`config.mk`:
```
export PLATFORM = ihp-sg13g2
export DESIGN_NAME = issue_sequencer
export DESIGN_NICKNAME = d
export VERILOG_FILES = /design/src/rtl/issue_pkg.sv /design/src/rtl/issue_scoreboard.sv /design/src/rtl/issue_sequencer.sv
export SDC_FILE = /design/constraint.sdc
export NUM_CORES = 1
export LEC_CHECK = 0
export ABC_AREA = 1
export BUFFER_PORTS_ARGS = -buffer_cell sg13g2_buf_2
export CAP_MARGIN = 40
export CORE_UTILIZATION = 47
export DETAILED_ROUTE_END_ITERATION = 8
export PLACE_DENSITY_LB_ADDON = 0.3
export SYNTH_ARGS = -nofsm -noshare
export SYNTH_HDL_FRONTEND = slang
export SYNTH_HIERARCHICAL = 1
export SYNTH_SLANG_ARGS = --single-unit
```
`constraint.sdc`:
```
create_clock -name clk -period 2.7 [get_ports clk]
set_input_delay 0.27 -clock clk [delete_from_list [all_inputs] [get_ports clk]]
set_output_delay 0.27 -clock clk [all_outputs]
set_load 0.02 [all_outputs]
```
`src/rtl/issue_pkg.sv`:
```
// issue_pkg: shared instruction field layout, special opcodes and sequencer
// state encoding for the issue sequencer and its scoreboard.
package issue_pkg;

    // Instruction field positions, shared with the decode unit
    localparam int IMM_BIT = 31;
    localparam int RS_HI   = 30;
    localparam int RS_LO   = 25;
    localparam int RD_HI   = 24;
    localparam int RD_LO   = 19;
    localparam int OP_HI   = 18;
    localparam int OP_LO   = 15;
    localparam int RT_HI   = 14;
    localparam int RT_LO   = 9;

    // Swapped-operand forms read RD as their second source instead of RT
    localparam logic [3:0] OP_SWAP_A = 4'b1011;
    localparam logic [3:0] OP_SWAP_B = 4'b1001;

    // The all-zero word reads nothing and writes nothing
    localparam logic [31:0] NOP_WORD = 32'd0;

    typedef enum logic [1:0] {
        RUN   = 2'd0,
        STALL = 2'd1,
        DRAIN = 2'd2
    } seq_state_e;

    // Up to three candidate source registers, each with its own live flag
    typedef struct packed {
        logic       rsLive;
        logic       rtLive;
        logic       rdLive;
        logic [5:0] rs;
        logic [5:0] rt;
        logic [5:0] rd;
    } src_set_t;

    // Work out which register fields an instruction actually reads
    function automatic src_set_t decodeSources(input logic [31:0] instr);
        src_set_t s;
        logic     isNop;
        logic     isSwap;
        isNop    = (instr == NOP_WORD);
        isSwap   = (instr[OP_HI:OP_LO] == OP_SWAP_A) || (instr[OP_HI:OP_LO] == OP_SWAP_B);
        s.rs     = instr[RS_HI:RS_LO];
        s.rt     = instr[RT_HI:RT_LO];
        s.rd     = instr[RD_HI:RD_LO];
        s.rsLive = !isNop;
        s.rdLive = !isNop && isSwap;
        s.rtLive = !isNop && !isSwap && !instr[IMM_BIT];
        return s;
    endfunction

endpackage

```
`src/rtl/issue_scoreboard.sv`:
```
// issue_scoreboard: LAT-deep (valid, rd) pipe tracking issued register writes,
// with the source-match logic that reports a read-after-write hazard.
// Build option: ISSUE_FWD_EN excludes the final stage from the hazard check
// because the datapath forwards that result.
module issue_scoreboard
    import issue_pkg::*;
#(
    parameter int LAT = 3
) (
    input  logic       clk,
    input  logic       rst,
    input  logic       i_load,
    input  logic [5:0] i_loadRd,
    input  src_set_t   i_srcs,
    output logic       o_hazard,
    output logic       o_wbEn,
    output logic [5:0] o_wbRd,
    output logic       o_anyValid
);

`ifdef ISSUE_FWD_EN
    localparam int CHECK_N = LAT - 1;
`else
    localparam int CHECK_N = LAT;
`endif

    logic [LAT-1:0] r_valid;
    logic [5:0]     r_rd [LAT];
    logic           w_hazard;

    // Shift every stage down one place each cycle; stage 0 takes the new write
    always_ff @(posedge clk) begin
        if (rst) begin
            r_valid <= '0;
            for (int k = 0; k < LAT; k++) begin
                r_rd[k] <= 6'd0;
            end
        end else begin
            r_valid[0] <= i_load;
            r_rd[0]    <= i_loadRd;
            for (int k = 1; k < LAT; k++) begin
                r_valid[k] <= r_valid[k-1];
                r_rd[k]    <= r_rd[k-1];
            end
        end
    end

    // Any live source matching a pending destination in the checked stages blocks issue
    always_comb begin
        w_hazard = 1'b0;
        for (int k = 0; k < CHECK_N; k++) begin
            if (r_valid[k]) begin
                if ((i_srcs.rsLive && (i_srcs.rs == r_rd[k])) ||
                    (i_srcs.rtLive && (i_srcs.rt == r_rd[k])) ||
                    (i_srcs.rdLive && (i_srcs.rd == r_rd[k]))) begin
                    w_hazard = 1'b1;
                end
            end
        end
    end

    assign o_hazard   = w_hazard;
    assign o_wbEn     = r_valid[LAT-1] && !rst;
    assign o_wbRd     = o_wbEn ? r_rd[LAT-1] : 6'd0;
    assign o_anyValid = |r_valid;

endmodule

```
`src/rtl/issue_sequencer.sv`:
```
// issue_sequencer: holds one decoded instruction, issues it to the ALU datapath
// once its sources are clear of the write scoreboard, and drives write-back.
// Build option: ISSUE_FWD_EN (final-stage forwarding, applied in issue_scoreboard).
module issue_sequencer
    import issue_pkg::*;
#(
    parameter int LAT  = 3,
    parameter int SB_W = 16
) (
    input  logic            clk,
    input  logic            rst,
    input  logic            in_valid,
    input  logic [31:0]     in_instr,
    output logic            in_ready,
    input  logic            flush,
    output logic            iss_valid,
    output logic [31:0]     iss_instr,
    input  logic            iss_ready,
    output logic            wb_en,
    output logic [5:0]      wb_rd,
    output logic [SB_W-1:0] stall_cnt,
    output logic            busy
);

    logic            r_hValid;
    logic [31:0]     r_hInstr;
    seq_state_e      r_state;
    seq_state_e      w_nextState;
    logic [SB_W-1:0] r_stallCnt;
    src_set_t        w_srcs;
    logic            w_hazard;
    logic            w_anyValid;
    logic            w_issValid;
    logic            w_inReady;
    logic            w_fire;
    logic            w_accept;
    logic            w_load;
    logic            w_wbEn;
    logic [5:0]      w_wbRd;

    // Sources of the held word; an empty hold register reads nothing
    always_comb begin
        w_srcs        = decodeSources(r_hInstr);
        w_srcs.rsLive = w_srcs.rsLive && r_hValid;
        w_srcs.rtLive = w_srcs.rtLive && r_hValid;
        w_srcs.rdLive = w_srcs.rdLive && r_hValid;
    end

    // A STALL releases in the very cycle its hazard clears, so only DRAIN blocks issue outright
    assign w_issValid = !rst && r_hValid && !w_hazard && (r_state != DRAIN);
    assign w_fire     = w_issValid && iss_ready;
    assign w_inReady  = !rst && !flush && (r_state != DRAIN) && (!r_hValid || w_fire);
    assign w_accept   = in_valid && w_inReady;
    assign w_load     = w_fire && (r_hInstr != NOP_WORD);

    issue_scoreboard #(
        .LAT(LAT)
    ) u_scoreboard (
        .clk       (clk),
        .rst       (rst),
        .i_load    (w_load),
        .i_loadRd  (r_hInstr[RD_HI:RD_LO]),
        .i_srcs    (w_srcs),
        .o_hazard  (w_hazard),
        .o_wbEn    (w_wbEn),
        .o_wbRd    (w_wbRd),
        .o_anyValid(w_anyValid)
    );

    // Hold register: flush discards it, an accept refills it, an issue empties it
    always_ff @(posedge clk) begin
        if (rst) begin
            r_hValid <= 1'b0;
            r_hInstr <= 32'd0;
        end else if (flush) begin
            r_hValid <= 1'b0;
            r_hInstr <= 32'd0;
        end else if (w_accept) begin
            r_hValid <= 1'b1;
            r_hInstr <= in_instr;
        end else if (w_fire) begin
            r_hValid <= 1'b0;
        end
    end

    // Sequencer state register
    always_ff @(posedge clk) begin
        if (rst) begin
            r_state <= RUN;
        end else begin
            r_state <= w_nextState;
        end
    end

    // Next state: hazards park us in STALL, flush drains the scoreboard before resuming
    always_comb begin
        w_nextState = r_state;
        case (r_state)
            RUN: begin
                if (flush) begin
                    w_nextState = DRAIN;
                end else if (r_hValid && w_hazard) begin
                    w_nextState = STALL;
                end
            end
            STALL: begin
                if (flush) begin
                    w_nextState = DRAIN;
                end else if (!w_hazard) begin
                    w_nextState = RUN;
                end
            end
            DRAIN: begin
                if (!flush && !w_anyValid) begin
                    w_nextState = RUN;
                end
            end
            default: w_nextState = RUN;
        endcase
    end

    // Count cycles spent blocked by a hazard, saturating; backpressure is not counted
    always_ff @(posedge clk) begin
        if (rst) begin
            r_stallCnt <= '0;
        end else if ((r_state == STALL) && w_hazard && (r_stallCnt != '1)) begin
            r_stallCnt <= r_stallCnt + SB_W'(1);
        end
    end

    assign in_ready  = w_inReady;
    assign iss_valid = w_issValid;
    assign iss_instr = r_hInstr;
    assign wb_en     = w_wbEn;
    assign wb_rd     = w_wbRd;
    assign stall_cnt = r_stallCnt;
    assign busy      = r_hValid || w_anyValid;

endmodule

```
`ihp-sg13g2_excerpts/config.mk`:
```
# From ihp-sg13g2/config.mk (excerpt)
# A value set with ?= is a default, which the design's own settings replace.
export DONT_USE_CELLS += \
sg13g2_lgcp_1 \
sg13g2_sighold \
sg13g2_slgcp_1 \
sg13g2_dfrbp_2
export MIN_ROUTING_LAYER    ?= Metal2
export MAX_ROUTING_LAYER    ?= Metal5
```
`ihp-sg13g2_excerpts/tech.lef`:
```
# From ihp-sg13g2/lef/sg13g2_tech.lef (excerpt)
LAYER Metal1
  TYPE ROUTING ;
  DIRECTION HORIZONTAL ;
  PITCH 0.42 ;
  WIDTH 0.16 ;
END Metal1
LAYER Metal2
  TYPE ROUTING ;
  DIRECTION VERTICAL ;
  PITCH 0.48 ;
  WIDTH 0.20 ;
END Metal2
LAYER Metal3
  TYPE ROUTING ;
  DIRECTION HORIZONTAL ;
  PITCH 0.42 ;
  WIDTH 0.20 ;
END Metal3
LAYER Metal4
  TYPE ROUTING ;
  DIRECTION VERTICAL ;
  PITCH 0.48 ;
  WIDTH 0.20 ;
END Metal4
LAYER Metal5
  TYPE ROUTING ;
  DIRECTION HORIZONTAL ;
  PITCH 0.42 ;
  WIDTH 0.20 ;
END Metal5
# From ihp-sg13g2/lef/sg13g2_stdcell.lef (excerpt)
SITE CoreSite
  CLASS CORE ;
  SIZE 0.48 BY 3.78 ;
END CoreSite
```
`ihp-sg13g2_excerpts/setRC.tcl`:
```
# From ihp-sg13g2/setRC.tcl (excerpt)
# Resistance in kohm and capacitance in pF, per um of wire. Final timing uses extracted values instead.
set_layer_rc -layer Metal2 -resistance 2.53519E-03 -capacitance 1.69121E-04
set_layer_rc -layer Metal3 -resistance 1.54329E-03 -capacitance 1.82832E-04
set_layer_rc -layer Metal4 -resistance 6.31424E-04 -capacitance 1.66454E-04
set_layer_rc -layer Metal5 -resistance 6.84051E-04 -capacitance 8.57431E-05
set_wire_rc -signal -resistance 2.07259E-03 -capacitance 1.73072E-04
set_wire_rc -clock -resistance 2.48603E-03 -capacitance 1.44812E-04
```
`ihp-sg13g2_excerpts/cells.lib`:
```
/* An excerpt, not the whole library; the values are those that the flow read. It holds, for a
   selection of cell families, the type with the most total area after synthesis of the first run.
   Some cells of the worst setup path after synthesis of the first run are included. Some of that
   path's arcs have their delay table, with only the index points near the path's slews and loads.
   The other tables are samples, cut to their first index points. Everything else is left out. */
/* ihp-sg13g2/lib/sg13g2_stdcell_typ_1p20V_25C.lib */
library (sg13g2_stdcell_typ_1p20V_25C) {
  delay_model : table_lookup;
  capacitive_load_unit (1,pf);
  leakage_power_unit : "1pW";
  time_unit : "1ns";
  voltage_unit : "1V";
  nom_temperature : 25;
  nom_voltage : 1.2;
  operating_conditions (sg13g2_stdcell_typ_1p20V_25C) {
    process : 1;
    temperature : 25;
    voltage : 1.2;
  }
  power_lut_template (POWER_7x7ds1) {
    variable_1 : input_transition_time;
    variable_2 : total_output_net_capacitance;
  }
  lu_table_template (TIMING_DELAY_7x7ds1) {
    variable_1 : input_net_transition;
    variable_2 : total_output_net_capacitance;
  }
  power_lut_template (passive_POWER_7x1ds1) {
    variable_1 : input_transition_time;
  }
  cell (sg13g2_dfrbpq_1) {
    area : 48.9888;
    cell_leakage_power : 510.516;
    pin (Q) {
      direction : "output";
      function : "IQ";
      max_capacitance : 0.3;
      timing () {
        related_pin : "CLK";
        timing_sense : non_unate;
        timing_type : rising_edge;
        cell_fall (TIMING_DELAY_7x7ds1) {
          index_1 ("0.0186, 0.0966");
          index_2 ("0.0234, 0.039, 0.0648");
          values ( \
            "0.209118, 0.243731, 0.300859", \
            "0.246853, 0.281603, 0.338701" \
          );
        }
      }
    }
    pin (CLK) {
      direction : "input";
      capacitance : 0.00276968;
      internal_power () {
        rise_power (passive_POWER_7x1ds1) {
          index_1 ("0.0186, 0.0966, 0.174");
          values ( \
            "0.0110468, 0.0106605, 0.0106869" \
          );
        }
      }
    }
    pin (D) {
      direction : "input";
      capacitance : 0.00141962;
    }
    pin (RESET_B) {
      direction : "input";
      capacitance : 0.00508666;
    }
    ff (IQ,IQN) {
      clear : "RESET_B'";
      clocked_on : "CLK";
      next_state : "D";
    }
  }
  cell (sg13g2_inv_1) {
    area : 5.4432;
    pin (Y) {
      direction : "output";
      function : "!(A)";
      max_capacitance : 0.3;
      timing () {
        related_pin : "A";
        timing_sense : negative_unate;
        timing_type : combinational;
        cell_rise (TIMING_DELAY_7x7ds1) {
          index_1 ("0.0186, 0.0966");
          index_2 ("0.001, 0.0234");
          values ( \
            "0.0205647, 0.0848969", \
            "0.0398334, 0.127379" \
          );
        }
      }
    }
    pin (A) {
      direction : "input";
      capacitance : 0.00286745;
    }
  }
  cell (sg13g2_nand2_1) {
    area : 7.2576;
    cell_leakage_power : 81.2456;
    pin (Y) {
      direction : "output";
      function : "!(A*B)";
      max_capacitance : 0.3;
      timing () {
        related_pin : "A";
        timing_sense : negative_unate;
        timing_type : combinational;
        cell_fall (TIMING_DELAY_7x7ds1) {
          index_1 ("0.0186, 0.0966, 0.174, 0.3294, 0.6408");
          index_2 ("0.001, 0.0234");
          values ( \
            "0.0301493, 0.124142", \
            "0.0529312, 0.165599", \
            "0.0657727, 0.201198", \
            "0.083334, 0.257155", \
            "0.108238, 0.339725" \
          );
        }
      }
      internal_power () {
        related_pin : "B";
        rise_power (POWER_7x7ds1) {
          index_1 ("0.0186, 0.0966");
          index_2 ("0.001, 0.0234");
          values ( \
            "0.00191815, 0.00206323", \
            "0.00176814, 0.00192937" \
          );
        }
      }
    }
    pin (A) {
      direction : "input";
      capacitance : 0.00288593;
    }
    pin (B) {
      direction : "input";
      capacitance : 0.00297812;
    }
  }
  cell (sg13g2_nor4_1) {
    area : 10.8864;
    pin (Y) {
      direction : "output";
      function : "!(A+B+C+D)";
      max_capacitance : 0.3;
      timing () {
        related_pin : "A";
        timing_sense : negative_unate;
        timing_type : combinational;
        cell_rise (TIMING_DELAY_7x7ds1) {
          index_1 ("0.0966, 0.174");
          index_2 ("0.001, 0.0234, 0.039");
          values ( \
            "0.141161, 0.408673, 0.592505", \
            "0.158012, 0.427982, 0.612178" \
          );
        }
      }
    }
    pin (A) {
      direction : "input";
      capacitance : 0.00298675;
    }
    pin (B) {
      direction : "input";
      capacitance : 0.003003;
    }
    pin (C) {
      direction : "input";
      capacitance : 0.00297233;
    }
    pin (D) {
      direction : "input";
      capacitance : 0.00283259;
    }
  }
  cell (sg13g2_xnor2_1) {
    area : 14.5152;
    cell_leakage_power : 194.767;
    pin (Y) {
      direction : "output";
      function : "!(A^B)";
      max_capacitance : 0.3;
    }
    pin (A) {
      direction : "input";
      capacitance : 0.00562179;
    }
    pin (B) {
      direction : "input";
      capacitance : 0.00508831;
    }
  }
}
```
# Cells and area after synthesis of the first run, for the excerpt's cell types
# lib_cell count area_um2
set synth_cells_by_type {}
lappend synth_cells_by_type {dfrbpq_1 72 3527.2}
lappend synth_cells_by_type {nand2_1 77 558.8}
lappend synth_cells_by_type {xnor2_1 35 508.0}
lappend synth_cells_by_type {inv_1 58 315.7}
lappend synth_cells_by_type {nor4_1 8 87.1}
lappend synth_cells_by_type {{types not in the excerpt (23)} 291 2647.1}
lappend synth_cells_by_type {{all cells} 541 7644.0}

# Cell delays on the worst setup path before layout of the first run
# OpenSTA, ideal clock, no wires.
dict set report synth_launch {
  path_kind {reg2reg}
  launch_clock_arrival_ns 0.0000
}
# lib_cell arc edge_in_out input_transition_ns load_pF arc_delay_ns out_arrival_ns
set synth_path_arcs {}
lappend synth_path_arcs {dfrbpq_1 {CLK to Q} {rise to fall} 0.0000 0.0304 0.2158 0.2158}
lappend synth_path_arcs {nor4_1 {A to Y} {fall to rise} 0.0997 0.0031 0.1672 0.3829}
lappend synth_path_arcs {nand4_1 {D to Y} {rise to fall} 0.1212 0.0028 0.1293 0.5122}
lappend synth_path_arcs {nor3_1 {C to Y} {fall to rise} 0.0844 0.0060 0.1216 0.6338}
lappend synth_path_arcs {nor2_1 {B to Y} {rise to fall} 0.1218 0.0081 0.0736 0.7074}
lappend synth_path_arcs {and3_1 {A to X} {fall to fall} 0.0512 0.0028 0.0795 0.7869}
lappend synth_path_arcs {inv_1 {A to Y} {fall to rise} 0.0232 0.0088 0.0447 0.8316}
lappend synth_path_arcs {a21oi_1 {B1 to Y} {rise to fall} 0.0444 0.0028 0.0344 0.8660}
lappend synth_path_arcs {nand2_1 {A to Y} {fall to rise} 0.0452 0.0030 0.0363 0.9024}
lappend synth_path_arcs {nor2_1 {A to Y} {rise to fall} 0.0307 0.0028 0.0337 0.9361}
lappend synth_path_arcs {nand2_1 {A to Y} {fall to rise} 0.0223 0.0031 0.0299 0.9660}
lappend synth_path_arcs {nand3_1 {B to Y} {rise to fall} 0.0279 0.0028 0.0676 1.0336}
lappend synth_path_arcs {nand2_1 {A to Y} {fall to rise} 0.0498 0.0031 0.0379 1.0715}
lappend synth_path_arcs {nand3_1 {C to Y} {rise to fall} 0.0293 0.0083 0.1051 1.1766}
lappend synth_path_arcs {nor4_1 {C to Y} {fall to rise} 0.0930 0.0229 0.3835 1.5601}
lappend synth_path_arcs {nand2_1 {A to Y} {rise to fall} 0.4350 0.0059 0.1342 1.6943}
lappend synth_path_arcs {nand2_1 {A to Y} {fall to rise} 0.1083 0.0060 0.0653 1.7596}
lappend synth_path_arcs {nand2_1 {A to Y} {rise to fall} 0.0517 0.0028 0.0482 1.8078}
lappend synth_path_arcs {nor2_1 {B to Y} {fall to rise} 0.0485 0.0229 0.1785 1.9864}
lappend synth_path_arcs {nand2_1 {A to Y} {rise to fall} 0.2043 0.0045 0.0913 2.0777}
lappend synth_path_arcs {buf_1 {A to X} {fall to fall} 0.0690 0.0269 0.1380 2.2157}
lappend synth_path_arcs {buf_1 {A to X} {fall to fall} 0.0907 0.0315 0.1578 2.3734}
lappend synth_path_arcs {o21ai_1 {A2 to Y} {fall to rise} 0.1045 0.0030 0.1044 2.4778}
lappend synth_path_arcs {a21oi_1 {B1 to Y} {rise to fall} 0.0783 0.0014 0.0403 2.5181}
dict set report synth_capture {
  arrival_ns 2.5181
  required_time_ns 2.5739
  slack_ns 0.0558
}

==> results of run 1 <==
==> power groups by stage <==
| stage | sequential (mW) | clock (mW) | combinational, mW |
|---|---|---|---|
| floorplan | 1.48 | 0 | 0.0687 |
| global placement | 1.48 | 0 | 0.118 |
| detailed placement | 1.48 | 0 | 0.121 |
| CTS | 1.46 | 0.763 | 0.122 |
| global route | 1.47 | 0.812 | 0.146 |
| finish | 1.47 | 0.751 | 0.131 |
==> registers in the layout, summed over array words and instances (netlist names) <==
name                  cells
iss_instr                32
u_scoreboard/r_rd        18
stall_cnt                16
r_hValid                  1
u_scoreboard/r_valid      3
r_state                   2
==> area by class of cell <==
class / instances / share of cell area
Multi-Input combinational cell: 353 / 0.3541
Clock buffer: 17 / 0.04084
Timing Repair Buffer: 140 / 0.1257
Clock inverter: 8 / 0.004538
Tie cell: 72 / 0.05445
Inverter: 78 / 0.05181
Sequential cell: 72 / 0.3685
==> cell usage after synthesis, types with 8 or more instances <==
cell type / number / area (µm²)
a21oi_1: 48 / 435.5
buf_1: 33 / 239.5
dfrbpq_1: 72 / 3527
inv_1: 58 / 315.7
inv_2: 12 / 87.09
nand2_1: 77 / 558.8
nand3_1: 29 / 263.1
nor2_1: 56 / 406.4
nor2_2: 17 / 185.1
nor2b_1: 11 / 99.79
nor4_1: 8 / 87.09
o21ai_1: 37 / 335.7
xnor2_1: 35 / 508.0
==> per-stage QoR <==
| step | hold WS, ns | instances |
|---|---|---|
| 5_1_grt | 0.09656 | 740 |
| 6_report | 0.1165 | 740 |
| 2_1_floorplan | 0.2594 | 611 |
| 3_5_place_dp | 0.2750 | 712 |
| 3_3_place_gp | 0.2749 | 712 |
| 4_1_cts | 0.1004 | 737 |
==> layer usage <==
metal / vias up / part of all wire
Metal3: 125 / 0.44
Metal5: - / 0.0011
Metal1: 2070 / -
Metal4: 2 / 0.037
Metal2: 1712 / 0.53
==> timing repair <==
| item | in CTS | in global routing |
|---|---|---|
| setup buffers | 0 | 3 |
| resized for setup | 0 | 19 |
| setup endpoints to repair | 0 | 34 |
==> final timing paths <==
kind,slack [ns],start,depth (start not counted),to
hold / removal,0.12,rst,2,u_scoreboard/r_valid[0]$_SDFF_PP0_
setup reg to reg,0.18,iss_instr[20]$_SDFFE_PP0P_,23,iss_instr[21]$_SDFFE_PP0P_
hold reg to reg,0.28,u_scoreboard/r_valid[0]$_SDFF_PP0_,2,u_scoreboard/r_valid[1]$_SDFF_PP0_
setup / recovery,0.15,iss_instr[20]$_SDFFE_PP0P_,19,in_ready
==> worst max-delay path, delay by kind of cell (launching register included) <==
kind	cells	cell delay (ns)
flip-flops	1	0.19
AND/OR/NAND/NOR	16	1.53
AO/OA/AOI/OAI	1	0.04
buffers and inverters	2	0.16
==> kinds of logic (layout without fill, tap and decap cells) <==
| logic type | count (synthesis) | after routing | share of synthesized area |
|---|---|---|---|
| xor+xnor | 42 | 42 | 0.07975 |
| simple gates | 223 | 223 | 0.2469 |
| other cells | 2 | 72 | 0.001899 |
| buf+inv | 114 | 243 | 0.1044 |
| flops | 72 | 72 | 0.4614 |
| compound gates | 88 | 88 | 0.1056 |
==> reports/results.ini, run 1 <==
[synthesis]
mappedNetlistArea_um2 = 7644
postSynthCellCount = 541
synth-seq-cells = 72
syn_avg_cell_area_um2 = 14.13
yosysUniqueCellTypes = 28
synth_seq_area_share = 0.4614
ys.warnings.count = 5
ys.flop_type = dfrbpq_1

[routing]
wl_metal3_um = 7356
drt-pass1-iter-count = 4
drc = 0
viasPerCell = 5.282
drt_wl_total_um = 16900
vias = 3909
wire_per_inst_um = 22.84
metal2_length_um = 8901
wl_metal4_um = 626
drtIter0Drc = 229
antenna_left = 0

[global_routing]
grt_pass1_wl_um = 26260
gr-usage-metal3 = 0.1415
grt_util_all_layers = 0.08910
grt_overflow = 0
antenna_found_initial = 0
groute.layer.metal4.usage = 0.002082
grt.metal2_usage = 0.2217
grt_pass1_vias = 3942
grt_max_degree = 17
top_usage_layer = Metal2

[sta]
drv_slew = 0
drv_fanout = 1
period_share = 0.9436
finalSetupTns_ns = 0
worstMarginPinSlew_ns = 0.2999
slew-limit-headroom = 0.8804
setup_violations = 0
finalHoldViolCount = 0
finalCriticalPeriod_ns = 2.548
clock_skew_ns = 0.005842
fmax_mhz = 392.5
worst_slack_ns = 0.1524

[worst_setup_path]
setup.worst_path.end_class = primary output
cp_slowest_cell = nand4_1
setup.worst_path.class = flip-flop to primary output
max_stage_delay_ns = 0.21
critPathLaunchType = flip-flop
crit_chain = nor4_2, nand4_1, nor3_2, nor2_2, and3_1, inv_1, a21oi_1, nand2_1, nor2_1, nand2_1, nand3_1, nand2_1, nand3_1, nor4_2, nand2_1, nand2_1, nand2_2, nor2_2, buf_8
timing.critical_path.mode_cell = nand2_1
crit_fanout = 3
arrival_ns = 2.28
cp.required_ns = 2.43

[floorplanning]
num_rows = 33
die-area_um2 = 26420
start_util = 0.4818
taps = 0
die_h_um = 162.5
core_area_um2 = 15870
pin_count = 95
die_x_um = 162.5

[cts]
holdBufCountCts = 0
clk_latency_ns = 0.33
htree_levels = 4
clock-root-buffer = buf_4
clock_path_buffers = 2
cts_tree = done
cts_inserted_buffers = 17
clkSinkCount = 72
path_clk_slew_ns = 0.03

[power_and_ir_drop]
switching_share = 0.1633
power_density_nw_per_um2 = 244.7
p_comb_frac = 0.056
p_clk_frac = 0.320
p_int_mw = 1.964
irDropWorstVdd_mv = 7.637
total_power_mw = 2.348
p_sw_uw = 383.4
p_seq_frac = 0.624
p_leak_nw = 439.1

[run_status]
failed_checks = max-fanout violations
status = complete, but fails checks

[cells_and_area]
layout_common_cells = 96 x buf_2, 76 x nand2_1, 72 x tiehi
insertedDiodeCount = 0
multi_input_area_um2 = 3398
final_nets = 771
seq_area_um2 = 3536
area_growth_pct = 25.54
utilization = 0.6048
nFillCells = 873
drive_gt1_frac = 0.2419
final_common_cell = buf_2
design_area_um2 = 9596

[placement]
gp_congestion = 0.5659
place_ws_ns = 0.07630
io_buffers = 94
placed_area_um2 = 9018
hpwl_um = 13700

[min_path]
hp-class = input pin to flip-flop

[job]
max_cap_viol_count = 0

(Power assumes the default switching activity.)
==> run 2: changes to the inputs <==
--- a/config.mk
+++ b/config.mk
@@ -11,6 +11,7 @@
 export CORE_UTILIZATION = 47
 export DETAILED_ROUTE_END_ITERATION = 8
 export PLACE_DENSITY_LB_ADDON = 0.3
+export RECOVER_POWER = 100
 export SYNTH_ARGS = -nofsm -noshare
 export SYNTH_HDL_FRONTEND = slang
 export SYNTH_HIERARCHICAL = 1
==> constraint.sdc (replaced) <==
create_clock -name clk -period 2.9 [get_ports clk]
set_input_delay 0.29 -clock clk [delete_from_list [all_inputs] [get_ports clk]]
set_output_delay 0.29 -clock clk [all_outputs]
set_load 0.02 [all_outputs]
==> reports/results.ini, run 2 (same netlist as run 1, synthesis figures left out) <==
[sta]
finalHoldViolCount = 0  ; unchanged
drv_fanout = 1  ; unchanged
finalCriticalPeriod_ns = 2.666
period_share = 0.9192
fmax_mhz = 375.1
clock_skew_ns = 0.003242  ; was 0.005842 ns
worstMarginPinSlew_ns = 0.3100  ; was 0.2999 ns
drv_slew = 0  ; unchanged
finalSetupTns_ns = 0  ; unchanged
slew-limit-headroom = 0.8764  ; was 0.8804
rsz0062_at_grt = false
setup_violations = 0  ; unchanged

[floorplanning]
start_util = 0.4818  ; unchanged
die-area_um2 = 26420  ; unchanged
num_rows = 33  ; unchanged
taps = 0  ; unchanged
pin_count = 95  ; unchanged
die_h_um = 162.5  ; unchanged
die_x_um = 162.5  ; unchanged
core_area_um2 = 15870  ; unchanged

[min_path]
hp-class = input pin to flip-flop  ; unchanged
hold_path_end = iss_instr[15]$_SDFFE_PP0P_  ; was u_scoreboard/r_valid[0]$_SDFF_PP0_
holdPathStages = 3  ; was 2
hold_start = in_instr[15]  ; was rst

[global_routing]
antenna_found_initial = 0  ; unchanged
grt_max_degree = 17  ; unchanged
grt_util_all_layers = 0.08868  ; was 0.08910
grt_pass1_vias = 4026  ; was 3942
grt_pass1_wl_um = 26190  ; was 26260 µm
grt_overflow = 0  ; unchanged

[cts]
cts_inserted_buffers = 17  ; unchanged
clock_path_buffers = 2  ; unchanged
clock-root-buffer = buf_4  ; unchanged
path_clk_slew_ns = 0.03  ; about the same
clk_latency_ns = 0.33  ; about the same
htree_levels = 4  ; unchanged
clkSinkCount = 72  ; unchanged
cts_tree = done  ; unchanged

[placement]
hpwl_um = 13340  ; was 13700 µm
gp_congestion = 0.5777  ; was 0.5659
io_buffers = 94  ; unchanged

[routing]
antenna_left = 0  ; unchanged
drtIter0Drc = 192  ; was 229
drt_wl_total_um = 16540  ; was 16900 µm
wire_per_inst_um = 22.63  ; was 22.84 µm
drc = 0  ; unchanged
drt-pass1-iter-count = 4  ; unchanged
vias = 3905  ; was 3909
viasPerCell = 5.342  ; was 5.282

[worst_setup_path]
crit_fanout = 8  ; was 3
r2r-start = iss_instr[13]$_SDFFE_PP0P_  ; was iss_instr[20]$_SDFFE_PP0P_
r2r_slack_ns = 0.27  ; was 0.18 ns
arrival_ns = 2.38  ; was 2.28 ns
setup.worst_path.class = flip-flop to primary output  ; unchanged
cp.required_ns = 2.61  ; was 2.43 ns
critPathLaunchType = flip-flop  ; unchanged
critPathLaunch = iss_instr[13]$_SDFFE_PP0P_  ; was iss_instr[20]$_SDFFE_PP0P_
reg2regPathDepth = 23  ; unchanged
reg2reg_to = iss_instr[22]$_SDFFE_PP0P_  ; was iss_instr[21]$_SDFFE_PP0P_
setup.worst_path.end_class = primary output  ; unchanged

[power_and_ir_drop]
total_power_mw = 2.189  ; was 2.348 mW
p_sw_uw = 365.8  ; was 383.4 µW
power_density_nw_per_um2 = 235.8  ; was 244.7 nW/µm²
p_clk_frac = 0.325  ; was 0.320
p_seq_frac = 0.624  ; about the same
switching_share = 0.1671  ; was 0.1633
p_leak_nw = 440.2  ; was 439.1 nW
irDropWorstVdd_mv = 6.396  ; was 7.637 mV
p_comb_frac = 0.051  ; was 0.056
p_int_mw = 1.823  ; was 1.964 mW

[cells_and_area]
nFillCells = 932  ; was 873
largest_reg_flops = 32  ; unchanged
drive_gt1_frac = 0.1354  ; was 0.2419
final_nets = 762  ; was 771
layout_common_cells = 90 x buf_1, 78 x nand2_1, 72 x tiehi  ; was 96 x buf_2, 76 x nand2_1, 72 x tiehi
seq_area_um2 = 3531  ; was 3536 µm²
area_growth_pct = 21.48  ; was 25.54%
insertedDiodeCount = 0  ; unchanged
final_common_cell = buf_1  ; was buf_2
multi_input_area_um2 = 3286  ; was 3398 µm²

[run_status]
status = complete, but fails checks  ; unchanged
failed_checks = max-fanout violations  ; unchanged

[job]
max_cap_viol_count = 0  ; unchanged

==> run 2: routing by layer <==
metal   vias up  GRT usage  routed length [µm]
Metal1     2045          -                   -
Metal2     1747     0.2201                8370
Metal3      111     0.1410                7503
Metal4        2   0.002428                 659
Metal5        -          0                   5
==> run 2: power groups by stage <==
stage	clock network [mW]	registers (mW)	logic, mW
floorplan	0	1.38	0.0639
global placement	0	1.38	0.107
detailed placement	0	1.38	0.109
CTS	0.725	1.37	0.110
global route	0.768	1.37	0.126
finish	0.711	1.37	0.112
==> run 2: final cells by class <==
cell class	count	area share
Clock inverter	8	0.004689
Multi-Input combinational cell	353	0.3538
Inverter	78	0.05236
Sequential cell	72	0.3802
Timing Repair Buffer	131	0.1104
Tie cell	72	0.05627
Clock buffer	17	0.04220
==> run 2: through the flow <==
step	cell area, µm²	hold WS (ns)	utilization	setup WS [ns]	cells
finish	9286	0.1676	0.5852	0.2342	731
global route	9286	0.1416	0.5852	0.001054	731
CTS	9408	0.1114	0.5929	0.1637	731
detailed placement	8972	0.2782	0.5655	0.2097	706
global placement	8972	0.2663	0.5655	0.3027	706
floorplan	8152	0.2594	-	0.2558	611
==> run 2: worst max-delay path by stage <==
stage / cells after the start / endpoint / slack, ns
floorplan: 23 / iss_instr[0]$_SDFFE_PP0P_ / 0.26
global placement: 23 / iss_instr[24]$_SDFFE_PP0P_ / 0.30
detailed placement: 23 / iss_instr[30]$_SDFFE_PP0P_ / 0.21
CTS: 19 / in_ready / 0.16
global route: 19 / in_ready / 0.001
finish: 19 / in_ready / 0.23
==> run 2: repair_timing <==
item,in CTS,in global routing
gates resized for setup,0,8
setup buffers,0,0
hold buffers,0,0
endpoints found under the setup margin,0,33
==> run 2: worst max-delay path, cell delays in order (launching register included) <==
cell and delay, ns:
dfrbpq_1 0.25, nor4_1 0.19, nand4_1 0.19, nor3_2 0.11, nor2_1 0.07, and3_1 0.08
inv_1 0.05, a21oi_1 0.04, nand2_1 0.05, nor2_1 0.03, nand2_1 0.04, nand3_1 0.11
nand2_1 0.06, nand3_1 0.12, nor4_1 0.19, nand2_1 0.11, nand2_1 0.07, nand2_1 0.05
nor2_1 0.09, buf_2 0.13
==> run 3: changes to the inputs <==
--- a/config.mk
+++ b/config.mk
@@ -8,7 +8,7 @@
 export ABC_AREA = 1
 export BUFFER_PORTS_ARGS = -buffer_cell sg13g2_buf_2
 export CAP_MARGIN = 40
-export CORE_UTILIZATION = 47
+export CORE_UTILIZATION = 50
 export DETAILED_ROUTE_END_ITERATION = 8
 export PLACE_DENSITY_LB_ADDON = 0.3
 export RECOVER_POWER = 100
==> reports/results.ini, run 3 (same netlist as run 1, synthesis figures left out) <==
[run_status]
status = complete, but fails checks  ; unchanged
failed_checks = max-fanout violations  ; unchanged

[routing]
drt_wl_total_um = 16480  ; was 16540 µm
wire_per_inst_um = 22.61  ; was 22.63 µm
drc = 0  ; unchanged
viasPerCell = 5.337  ; was 5.342
drt-pass1-iter-count = 4  ; unchanged
antenna_left = 0  ; unchanged
drtIter0Drc = 290  ; was 192
vias = 3891  ; was 3905

[sta]
worstMarginPinSlew_ns = 0.3164  ; was 0.3100 ns
whs_ns = 0.1617  ; was 0.1676 ns
slew-limit-headroom = 0.8738  ; was 0.8764
fmax_mhz = 381.3  ; was 375.1 MHz
clock_skew_ns = 0.006113  ; was 0.003242 ns
setup_violations = 0  ; unchanged
drv_slew = 0  ; unchanged
finalCriticalPeriod_ns = 2.623  ; was 2.666 ns
finalHoldViolCount = 0  ; unchanged
finalSetupTns_ns = 0  ; unchanged
drv_fanout = 1  ; unchanged
period_share = 0.9044  ; was 0.9192
rsz0062_at_grt = false  ; unchanged

[cells_and_area]
insertedDiodeCount = 0  ; unchanged
final_nets = 760  ; was 762
design_area_um2 = 9290  ; was 9286 µm²
utilization = 0.6226  ; was 0.5852
nFillCells = 848  ; was 932
layout_common_cells = 87 x buf_1, 79 x nand2_1, 72 x tiehi  ; was 90 x buf_1, 78 x nand2_1, 72 x tiehi
largest_reg_flops = 32  ; unchanged
drive_gt1_frac = 0.1399  ; was 0.1354
final_common_cell = buf_1  ; unchanged
area_growth_pct = 21.53  ; was 21.48%

[cts]
htree_levels = 4  ; unchanged
post_cts.repair.setup_buffers = 0  ; unchanged
cts_inserted_buffers = 17  ; unchanged
path_clk_slew_ns = 0.03  ; about the same
clkSinkCount = 72  ; unchanged
clk_latency_ns = 0.33  ; about the same
holdBufCountCts = 0  ; unchanged
clock_path_buffers = 2  ; unchanged
cts_resized = 0  ; unchanged
clock-root-buffer = buf_4  ; unchanged
cts_tree = done  ; unchanged

[worst_setup_path]
reg2regPathDepth = 23  ; unchanged
crit_fanout = 7  ; was 8
cp.required_ns = 2.61  ; about the same
r2r_slack_ns = 0.32  ; was 0.27 ns
reg2reg_to = iss_instr[23]$_SDFFE_PP0P_  ; was iss_instr[22]$_SDFFE_PP0P_
r2r-start = iss_instr[11]$_SDFFE_PP0P_  ; was iss_instr[13]$_SDFFE_PP0P_
setup.worst_path.class = flip-flop to primary output  ; unchanged
setup.worst_path.end_class = primary output  ; unchanged
critPathLaunchType = flip-flop  ; unchanged
arrival_ns = 2.33  ; was 2.38 ns

[floorplanning]
pin_count = 95  ; unchanged
num_rows = 32  ; was 33
die_x_um = 158.6  ; was 162.5 µm
die-area_um2 = 25170  ; was 26420 µm²
taps = 0  ; unchanged
die_h_um = 158.6  ; was 162.5 µm
start_util = 0.5123  ; was 0.4818
core_area_um2 = 14920  ; was 15870 µm²

[power_and_ir_drop]
power_density_nw_per_um2 = 234.8  ; was 235.8 nW/µm²
p_comb_frac = 0.051  ; about the same
p_int_mw = 1.823  ; about the same
p_clk_frac = 0.323  ; was 0.325
p_leak_nw = 381.7  ; was 440.2 nW
switching_share = 0.1640  ; was 0.1671
p_sw_uw = 357.8  ; was 365.8 µW
irDropWorstVdd_mv = 7.093  ; was 6.396 mV
p_seq_frac = 0.627  ; was 0.624

[global_routing]
grt_pass1_vias = 3914  ; was 4026
grt_pass1_wl_um = 26150  ; was 26190 µm
grt_overflow = 0  ; unchanged
antenna_found_initial = 0  ; unchanged
grt_util_all_layers = 0.09097  ; was 0.08868
grt_max_degree = 17  ; unchanged

[placement]
hpwl_um = 13260  ; was 13340 µm
io_buffers = 94  ; unchanged
gp_congestion = 0.5732  ; was 0.5777
placed_area_um2 = 8958  ; was 8972 µm²

[min_path]
hp-class = input pin to flip-flop  ; unchanged
hold_path_end = iss_instr[6]$_SDFFE_PP0P_  ; was iss_instr[15]$_SDFFE_PP0P_
holdPathStages = 3  ; unchanged
hold_start = in_instr[6]  ; was in_instr[15]

[job]
max_cap_viol_count = 0  ; unchanged

==> run 3: worst max path at each step <==
| stage | start | end |
|---|---|---|
| after floorplan | iss_instr[20]$_SDFFE_PP0P_ | iss_instr[0]$_SDFFE_PP0P_ |
| after global placement | iss_instr[25]$_SDFFE_PP0P_ | iss_instr[1]$_SDFFE_PP0P_ |
| after detailed placement | iss_instr[25]$_SDFFE_PP0P_ | iss_instr[23]$_SDFFE_PP0P_ |
| after CTS | iss_instr[18]$_SDFFE_PP0P_ | in_ready |
| after global routing | iss_instr[13]$_SDFFE_PP0P_ | in_ready |
| final | iss_instr[11]$_SDFFE_PP0P_ | in_ready |
==> run 3: layout make-up <==
| cell class | count | area [µm²] | area share |
|---|---|---|---|
| flip-flops and latches | 72 | 3534 | 0.3805 |
| tie cells | 72 | 522.5 | 0.05625 |
| repair buffers | 129 | 1012 | 0.1090 |
| clock inverters | 8 | 43.55 | 0.004687 |
| multi-input cells | 353 | 3304 | 0.3557 |
| clock buffers | 17 | 391.9 | 0.04219 |
| inverters | 78 | 480.8 | 0.05176 |
==> run 3: critical path, stage by stage, from the launching register on <==
cell and delay [ns]:
dfrbpq_1 0.26, nor4_1 0.18, nand4_1 0.14, nor3_2 0.13
nor2_1 0.07, and3_1 0.09, inv_1 0.06, a21oi_1 0.05
nand2_1 0.04, nor2_1 0.04, nand2_1 0.03, nand3_1 0.09
nand2_1 0.05, nand3_1 0.15, nor4_2 0.17, nand2_1 0.09
nand2_1 0.06, nand2_1 0.05, nor2_1 0.10, buf_2 0.14
==> run 3: metrics by stage <==
step	power, mW	worst slack, ns	std cells
after floorplan	1.445	0.2558	611
after global placement	1.486	0.3525	704
after detailed placement	1.488	0.2202	704
after CTS	2.197	0.1555	729
after global routing	2.259	0.006543	729
final	2.181	0.2773	729
==> run 3: per-layer routing <==
layer	up-vias	wire (µm)	track usage
Metal5	-	29	0
Metal3	115	7306	0.1421
Metal2	1727	8410	0.2306
Metal1	2046	-	-
Metal4	3	734	0.001961
==> run 3: power groups by stage <==
stage                     clock network [mW]  logic, mW  registers (mW)
after floorplan                            0     0.0639            1.38
after global placement                     0      0.106            1.38
after detailed placement                   0      0.108            1.38
after CTS                              0.722      0.108            1.37
after global routing                   0.767      0.125            1.37
final                                  0.704      0.111            1.37
